===== src/rtl/exec_step_ctrl_pkg.sv =====
// Shared step-controller types: FSM states and command codes.
// Also used by the debug/UART front end that issues commands.
package exec_step_ctrl_pkg;

  typedef enum logic [1:0] {
    S_IDLE   = 2'b00,
    S_RUN    = 2'b01,
    S_STEP   = 2'b10,
    S_HALTED = 2'b11
  } state_t;

  typedef enum logic [1:0] {
    CMD_CLEAR = 2'b00,
    CMD_RUN   = 2'b01,
    CMD_STEP  = 2'b10,
    CMD_PAUSE = 2'b11
  } cmd_t;

  function automatic logic is_enabled(state_t s);
    return (s == S_RUN) || (s == S_STEP);
  endfunction

endpackage


===== src/rtl/exec_step_ctrl_sat_counter.sv =====
// Saturating up-counter with clear and load-one.
// Clear wins over load-one, which wins over increment.
module sat_counter #(
  parameter int N_BITS = 32
) (
  input  logic              clk,
  input  logic              reset,
  input  logic              clear,
  input  logic              load1,
  input  logic              inc,
  output logic [N_BITS-1:0] count
);

  localparam logic [N_BITS-1:0] MAX = '1;

  // count register, holds at all-ones
  always_ff @(posedge clk or negedge reset) begin
    if (!reset) begin
      count <= '0;
    end else if (clear) begin
      count <= '0;
    end else if (load1) begin
      count <= N_BITS'(1);
    end else if (inc && (count != MAX)) begin
      count <= count + 1'b1;
    end
  end

endmodule


===== src/rtl/exec_step_ctrl.sv =====
// Run/step/halt controller gating the whole pipeline.
// Counts enabled cycles; halt in WB overrides any command.
module exec_step_ctrl
  import exec_step_ctrl_pkg::*;
#(
  parameter int N_BITS = 32,
  parameter int N_CMD  = 2
) (
  input  logic              i_clk,
  input  logic              i_reset,
  input  logic              i_cmd_valid,
  input  logic [N_CMD-1:0]  i_cmd,
  output logic              o_cmd_ready,
  input  logic              i_halt_wb,
  output logic              o_enable,
  output logic              o_running,
  output logic              o_halted,
  output logic              o_step_done,
  output logic [N_BITS-1:0] o_cycle_count
);

  state_t state;
  state_t state_n;
  logic   accept;
  logic   c_clear;
  logic   c_run;
  logic   c_step;
  logic   c_pause;
  logic   cnt_clear;
  logic   cnt_load1;

  assign o_cmd_ready = (state != S_STEP);
  assign o_enable    = is_enabled(state);
  assign accept      = i_cmd_valid && o_cmd_ready;

  // command decode, only meaningful when accepted
  always_comb begin
    c_clear = 1'b0;
    c_run   = 1'b0;
    c_step  = 1'b0;
    c_pause = 1'b0;
    if (accept) begin
      unique case (1'b1)
        (i_cmd == N_CMD'(CMD_CLEAR)): c_clear = 1'b1;
        (i_cmd == N_CMD'(CMD_RUN)):   c_run   = 1'b1;
        (i_cmd == N_CMD'(CMD_STEP)):  c_step  = 1'b1;
        (i_cmd == N_CMD'(CMD_PAUSE)): c_pause = 1'b1;
        default: ;
      endcase
    end
  end

  // next state and counter control
  always_comb begin
    state_n   = state;
    cnt_clear = 1'b0;
    cnt_load1 = 1'b0;
    unique case (state)
      S_IDLE: begin
        if (c_run) begin
          state_n = S_RUN;
        end else if (c_step) begin
          state_n = S_STEP;
        end else if (c_clear) begin
          cnt_clear = 1'b1;
        end
      end
      S_RUN: begin
        if (i_halt_wb) begin
          state_n = S_HALTED;
        end else if (c_pause) begin
          state_n = S_IDLE;
        end else if (c_clear) begin
          cnt_load1 = 1'b1;
        end
      end
      S_STEP: begin
        state_n = i_halt_wb ? S_HALTED : S_IDLE;
      end
      S_HALTED: begin
        if (c_clear) begin
          state_n   = S_IDLE;
          cnt_clear = 1'b1;
        end
      end
      default: state_n = S_IDLE;
    endcase
  end

  // state and registered status flags
  always_ff @(posedge i_clk or negedge i_reset) begin
    if (!i_reset) begin
      state       <= S_IDLE;
      o_running   <= 1'b0;
      o_halted    <= 1'b0;
      o_step_done <= 1'b0;
    end else begin
      state       <= state_n;
      o_running   <= (state_n == S_RUN);
      o_halted    <= (state_n == S_HALTED);
      o_step_done <= (state == S_STEP);
    end
  end

  sat_counter #(
    .N_BITS (N_BITS)
  ) u_cnt (
    .clk   (i_clk),
    .reset (i_reset),
    .clear (cnt_clear),
    .load1 (cnt_load1),
    .inc   (o_enable),
    .count (o_cycle_count)
  );

endmodule


===== config.mk =====
export PLATFORM = asap7
export DESIGN_NAME = exec_step_ctrl
export DESIGN_NICKNAME = d
export VERILOG_FILES = /design/src/rtl/exec_step_ctrl_pkg.sv /design/src/rtl/exec_step_ctrl_sat_counter.sv /design/src/rtl/exec_step_ctrl.sv
export SDC_FILE = /design/constraint.sdc
export NUM_CORES = 1
export LEC_CHECK = 0
export ABC_AREA = 0
export BUFFER_PORTS_ARGS = -buffer_cell BUFx2_ASAP7_75t_R
export CAP_MARGIN = 0
export CORE_MARGIN = 0.5
export CORE_UTILIZATION = 52
export CORNER = BC
export CTS_CLUSTER_SIZE = 30
export DETAILED_ROUTE_END_ITERATION = 10
export PLACE_DENSITY = 0.78
export SLEW_MARGIN = 0
export SYNTH_ARGS = -nofsm -noshare
export SYNTH_HDL_FRONTEND = slang
export SYNTH_HIERARCHICAL = 1
export SYNTH_MINIMUM_KEEP_SIZE = 0
export SYNTH_SLANG_ARGS = --single-unit

===== constraint.sdc =====
# times in ps, capacitances in fF
create_clock -name i_clk -period 210 [get_ports i_clk]
set_input_delay 21 -clock i_clk [delete_from_list [all_inputs] [get_ports i_clk]]
set_output_delay 21 -clock i_clk [all_outputs]
set_load 5 [all_outputs]

==> results.toml, run 1 <==
[outcome]
outcome = "finished, violations left"
failing_checks = "negative setup slack"

[sta]
report.final.hold_viol_count = 0
setup_ws_ps = -6.10
min_period_over_period_pct = 103
timing.slew.headroom_pct = 60.7
actual_transition_at_the_worst_max_transition_pin_ps = 126
setup_viol_count_final = 14
slew_viol_final = 0
clock_skew_ps = 3.28
rsz0062_at_grt = "true"
final_period_minus_worst_setup_slack_ps = 216
fmax_ghz = 4.63
worst_hold_margin_ps = 0.731
totalNegativeSetupSlack_ps = -33.5

[logic_synthesis]
ys_types = 37
synth_flop_type = "DFFASRHQNx1_ASAP7_75t_R"
synthesis.instances = 263
synth.yosys.warnings = 33
ys_seq_elements = 37
synth_area_sq_um = 36.2
ys_seq_area_share_pct = 38.7
synth_async_sr_flop_share_pct = 100
synth_area_per_cell_sq_um = 0.138

[clock_tree]
worstSkewPairLatency_ps = 39
numClockSinks = 37
cts_tree = "built"
clk_pin_slew_ps = 24
clock_tree.htree_level_count = 2
cts-buffers-inserted = 5
clk_root_buffer_cell = "BUFx2_ASAP7_75t_R"
cts_max_path_buffers = 2

[worst_setup_path]
path_max_fanout = 7
worst_ep_required_time_ps = 237
worst-setup-path-type = "reg -> reg"
worstPathArrival_ps = 243
endpoint_kind = "flip-flop"
startpoint_type = "flip-flop"

[final_layout]
cell_area_after_layout_sq_um = 46.8
n_antenna_cell = 0
drive_above_1_share_pct = 44.1
num-nets-final = 388
instances_no_fill = 443
areaGrowthSynthToFinish_pct = 29.3

[grt]
grt_overflow_total = 0
groute.usage.overall_pct = 10.8
grt_start_max_net_pins = 38
grt_pass1_vias = 2743
global_route_wire_length_before_repair_um = 1210

[floorplan]
row_count = 30
dieWidth_um = 9.35
design.die.area_sq_um = 87.3
initial_core_util_pct = 54.1
io_pins = 43
die_height_um = 9.35
core_area_sq_um = 66.9

[detailed_routing]
drt_first_iter_violations = 47
final_routed_wirelength_across_all_metal_layers_um = 748
detailroute.via_count = 2956
drt_drc_violations_left = 0
avgViaCountPerCell = 6.67
detail_route.wl_per_cell_um = 1.69
ant_nets = 0
drt_pre_antenna_iters = 4

[power]
leakagePower_nw = 27.2
power_density_nw_per_um2 = 24000
ir_drop_uv = 7720

[min_path]
hold_class = "in -> async"

[run]
maxCapViolCount = 0

[placement]
dp_worst_slack_ps = -4.00
hpwlAfterDp_um = 557
gp_routability_congestion = 0.563
post-place-cells = 429
place.port_buffers = 42
dpl-instance-area_sq_um = 45.1
==> worst paths after layout <==
path                                              from                          end  slack, ps  cells past startpoint
max                        u_cnt/count[10]$_DFFE_PN0P_  u_cnt/count[22]$_DFFE_PN0P_         -6                      7
min                                            i_reset           o_halted$_DFF_PN0_        0.7                      1
max reg2reg                u_cnt/count[10]$_DFFE_PN0P_  u_cnt/count[22]$_DFFE_PN0P_         -6                      7
min reg2reg                u_cnt/count[28]$_DFFE_PN0P_  u_cnt/count[28]$_DFFE_PN0P_         49                      1
max in group asynchronous                      i_reset  u_cnt/count[10]$_DFFE_PN0P_        185                      1
min in group i_clk                         i_cmd_valid          o_running$_DFF_PN0_          6                      3
==> synthesized netlist by cell type, drive strengths merged, types with 2 or more instances <==
library cell | number | area share [%]
AND5 | 6 | 1.9
OA211 | 8 | 2.6
INV | 48 | 5.8
DFFASRHQN | 37 | 39
AO31 | 7 | 4.5
AND2 | 6 | 1.4
OR3 | 26 | 6.6
TIEHI | 2 | 0.24
AND3 | 17 | 4.4
NOR3 | 5 | 2.2
AO21 | 11 | 2.7
OR2 | 8 | 1.9
NOR2 | 11 | 2.7
OA22 | 2 | 0.81
NAND2 | 2 | 0.48
OR5 | 5 | 1.6
OAI21 | 3 | 0.97
OA31 | 6 | 3.6
AND4 | 2 | 0.64
OR4 | 20 | 5.8
BUF | 15 | 4.5
OA21 | 7 | 2.0
AOI211 | 3 | 1.4
==> cell usage in the layout, fill, tap and decap left out, types with 7 or more instances in the layout <==
cell type                instances
OA211x2_ASAP7_75t_R              8
OR4x1_ASAP7_75t_R               16
OR2x2_ASAP7_75t_R                7
INVx1_ASAP7_75t_R               47
OR3x1_ASAP7_75t_R               19
AO21x1_ASAP7_75t_R              11
TIEHIx1_ASAP7_75t_R             37
AND3x2_ASAP7_75t_R               8
NOR2x1_ASAP7_75t_R              11
AND3x1_ASAP7_75t_R               9
DFFASRHQNx1_ASAP7_75t_R         37
AO31x2_ASAP7_75t_R               7
BUFx3_ASAP7_75t_R               43
BUFx2_ASAP7_75t_R               48
OA21x2_ASAP7_75t_R               7
==> kinds of logic after synthesis <==
| logic type | share of synthesized area, % |
|---|---|
| buf+inv | 10.3 |
| flops | 38.7 |
| xor+xnor | 0.886 |
| other cells | 0.242 |
| compound gates | 20.1 |
| simple gates | 29.7 |
==> through the flow <==
| stage | utilization (%) | power [W] |
|---|---|---|
| after global placement | 67.5 | 0.000917 |
| after CTS | 69.6 | 0.00112 |
| after global routing | 70.0 | 0.00116 |
| after detailed placement | 67.5 | 0.000926 |
| final | 70.0 | 0.00112 |
| after floorplan | - | 0.000763 |
==> power by group <==
part	internal (W)	switching [W]
Sequential	0.000233	0.0000211
Clock	0.000107	0.0000876
Combinational	0.000301	0.000373
Total	0.000641	0.000481
==> worst max-delay path, cell delays in order (launching register included) <==
cell and delay [ps]:
DFFASRHQNx1_ASAP7_75t_R 48, OR4x2_ASAP7_75t_R 43, BUFx6f_ASAP7_75t_R 17, OR3x2_ASAP7_75t_R 29, BUFx3_ASAP7_75t_R 16, NOR3x1_ASAP7_75t_R 12
AND2x2_ASAP7_75t_R 19, OA211x2_ASAP7_75t_R 19
==> flip-flops by register name, indices dropped and copies added, names as in the netlist <==
name / count
o_running: 1
o_halted: 1
o_step_done: 1
state: 2
u_cnt/count: 32
==> layout make-up <==
class	instances	area, sq um
fill	392	20.1
multi-input combinational	161	18.6
sequential	37	14.0
timing repair buffer	92	7.77
inverter	48	2.11
tap	60	1.75
tie	37	1.62
clock buffer	8	0.948
==> layer usage <==
metal	vias to the layer above	wire length, um	track usage, %
M7	-	0	0
M2	1614	265	24.5
M6	0	0	0
M4	37	64	2.11
M1	1130	-	-
M3	175	395	22.8
M5	0	23	3.33
==> repair_timing <==
item / CTS / global route
hold buffers: 0 / 1
setup endpoints to repair: 23 / 18
endpoints found under the hold margin: 0 / 1
setup buffers: 4 / 1
resized for setup: 2 / 2
pin swaps: 7 / 4
(Power assumes the default switching activity.)
==> run 2: changes to the inputs <==
--- a/config.mk
+++ b/config.mk
@@ -13,7 +13,7 @@
 export CORNER = BC
 export CTS_CLUSTER_SIZE = 30
 export DETAILED_ROUTE_END_ITERATION = 10
-export PLACE_DENSITY = 0.78
+export PLACE_DENSITY = 0.8
 export SLEW_MARGIN = 0
 export SYNTH_ARGS = -nofsm -noshare
 export SYNTH_HDL_FRONTEND = slang
==> constraint.sdc (replaced) <==
# times in ps, capacitances in fF
create_clock -name i_clk -period 210 [get_ports i_clk]
set_input_delay 52.5 -clock i_clk [delete_from_list [all_inputs] [get_ports i_clk]]
set_output_delay 52.5 -clock i_clk [all_outputs]
set_load 5 [all_outputs]
==> run 2 against run 1 <==
  * The run still ends with negative setup slack unresolved
  * Sequential power hardly changed
  * First-iteration DRC count down 6.4%
  * Non-clock buffer count is 6 higher
  * Power is 1.7% lower
  * Clock-buffer cell count fell by 1
  * Critical endpoint is now u_cnt/count[31]$_DFFE_PN0P_
  * Largest cell class unchanged
==> results.toml, run 2 (same netlist as run 1, synthesis figures left out) <==
[outcome]
failing_checks = "negative setup slack"
outcome = "finished, violations left"

[detailed_routing]
drt_pre_antenna_iters = 4
detailroute.via_count = 3043
detail_route.wirelength.m2_um = 254
detail_route.wl_per_cell_um = 1.73
drt_drc_violations_left = 0
m3RoutedLength_um = 426
m4_length_um = 72
ant_nets = 0
final_routed_wirelength_across_all_metal_layers_um = 776
drt_first_iter_violations = 44
avgViaCountPerCell = 6.78

[run]
maxCapViolCount = 0

[sta]
setup_viol_count_final = 9
worst_hold_margin_ps = 30.7
rsz0062_at_grt = "true"
slew_viol_final = 0
timing.slew.headroom_pct = 58.0
actual_transition_at_the_worst_max_transition_pin_ps = 134
min_period_over_period_pct = 101
setup_ws_ps = -2.25
report.final.hold_viol_count = 0
final_period_minus_worst_setup_slack_ps = 212
clock_skew_ps = 3.67
fmax_ghz = 4.71

[clock_tree]
clk_root_buffer_cell = "BUFx2_ASAP7_75t_R"
worstSkewPairLatency_ps = 38
clock_tree.htree_level_count = 2
clk_pin_slew_ps = 24
cts_max_path_buffers = 2
numClockSinks = 37
cts_tree = "built"
cts-buffers-inserted = 5
post_cts_hold_buffer_count = 0

[floorplan]
design.die.area_sq_um = 87.3
dieWidth_um = 9.35
die_height_um = 9.35
initial_core_util_pct = 54.1
core_area_sq_um = 66.9
row_count = 30
io_pins = 43

[grt]
grt_start_max_net_pins = 38
groute.usage.overall_pct = 11.0
grt_pass1_vias = 2830
global_route_wire_length_before_repair_um = 1250
grt_overflow_total = 0

[final_layout]
n_fill_cell = 363
areaGrowthSynthToFinish_pct = 30.7
layout.core_utilization_pct = 70.7
final_cell_mix = "BUFx3_ASAP7_75t_R (49), BUFx2_ASAP7_75t_R (47), INVx1_ASAP7_75t_R (46)"
drive_above_1_share_pct = 45.5
cell_area_after_layout_sq_um = 47.3
largest_register_ff_count = 32
top_register = "u_cnt/count"
reg.largest.list = "u_cnt/count (32), state (2)"
num-nets-final = 395
n_antenna_cell = 0
final_common_cell = "BUFx3_ASAP7_75t_R"

[min_path]
hold_class = "in -> async"

[worst_setup_path]
worst-setup-path-type = "reg -> reg"
path_max_fanout = 7
worstPathArrival_ps = 238
worst_reg_to_reg_path_cell_count = 6
worst_ep_required_time_ps = 235
startpoint_type = "flip-flop"
endpoint_kind = "flip-flop"

[power]
power_density_nw_per_um2 = 23300
ir_drop_uv = 7960
leakagePower_nw = 27.5

[placement]
hpwlAfterDp_um = 581
gp_routability_congestion = 0.564
place.port_buffers = 42
dpl-instance-area_sq_um = 45.5
run 2: cell types whose count changed in the layout (fill, tap and decap cells not counted):
| cell | previous run | this run |
|---|---|---|
| BUFx3_ASAP7_75t_R | 43 | 49 |
| AND3x1_ASAP7_75t_R | 9 | 8 |
| AND3x2_ASAP7_75t_R | 8 | 9 |
| BUFx12_ASAP7_75t_R | 1 | 0 |
| BUFx2_ASAP7_75t_R | 48 | 47 |
| BUFx4f_ASAP7_75t_R | 0 | 1 |
| BUFx6f_ASAP7_75t_R | 6 | 7 |
| BUFx8_ASAP7_75t_R | 2 | 1 |
| INVx1_ASAP7_75t_R | 47 | 46 |
| INVx4_ASAP7_75t_R | 0 | 1 |
| OA31x2_ASAP7_75t_R | 6 | 7 |
| OR2x2_ASAP7_75t_R | 7 | 8 |
| OR2x6_ASAP7_75t_R | 1 | 0 |
run 2: repair_timing:
action | CTS | global route
setup buffers | 8 | 1
gates resized for setup | 3 | 6
endpoints found under the hold margin | 0 | 0
pin swaps | 9 | 10
gates cloned | 1 | 0
setup endpoints to repair | 21 | 21
run 2: layout make-up:
type                            instances  area (sq um)  area share [%]
Multi-Input combinational cell        162          18.8            39.6
Sequential cell                        37          14.0            29.6
Timing Repair Buffer                   98          8.41            17.8
Inverter                               48          2.16            4.56
Tap cell                               60          1.75            3.70
Tie cell                               37          1.62            3.42
Clock buffer                            7         0.612            1.29
run 2: through the flow:
stage,setup TNS (ps),total power (W),worst slack (ps),std cells
floorplan,-29.8,0.000763,-7.59,298
global placement,-5.94,0.000921,-2.83,432
detailed placement,-23.6,0.000931,-5.83,432
CTS,-1.72,0.00109,-0.792,448
global route,-51.2,0.00114,-5.22,449
finish,-9.41,0.00110,-2.25,449
run 2: final timing paths:
check                                            startpoint                           to  slack, ps
worst max-delay path            u_cnt/count[10]$_DFFE_PN0P_  u_cnt/count[31]$_DFFE_PN0P_         -2
worst min-delay path                                i_reset           state[0]$_DFF_PN0_         31
worst max register to register  u_cnt/count[10]$_DFFE_PN0P_  u_cnt/count[31]$_DFFE_PN0P_         -2
worst min register to register  u_cnt/count[28]$_DFFE_PN0P_  u_cnt/count[28]$_DFFE_PN0P_         48
max in group asynchronous                           i_reset  u_cnt/count[16]$_DFFE_PN0P_        147
min in group i_clk                              i_cmd_valid          o_running$_DFF_PN0_         38
run 2: layer usage:
| layer | track usage, % | part of all wire (%) |
|---|---|---|
| M3 | 24.6 | 55 |
| M6 | 0 | 0 |
| M2 | 23.7 | 33 |
| M5 | 2.74 | 3.0 |
| M4 | 2.16 | 9.3 |
| M7 | 0 | 0 |
run 2: report_power, final:
group	switching (W)	internal, W	leakage (nW)
clock	0.0000831	0.0000596	0.413
sequential	0.0000210	0.000233	3.83
combinational	0.000386	0.000321	23.2
total	0.000490	0.000614	27.5
run 2: critical path: stages, from the launching register on:
cell	delay, ps
DFFASRHQNx1_ASAP7_75t_R	48
OR4x2_ASAP7_75t_R	42
BUFx6f_ASAP7_75t_R	17
OR3x2_ASAP7_75t_R	29
OR3x1_ASAP7_75t_R	24
OR4x1_ASAP7_75t_R	30
AOI21x1_ASAP7_75t_R	10
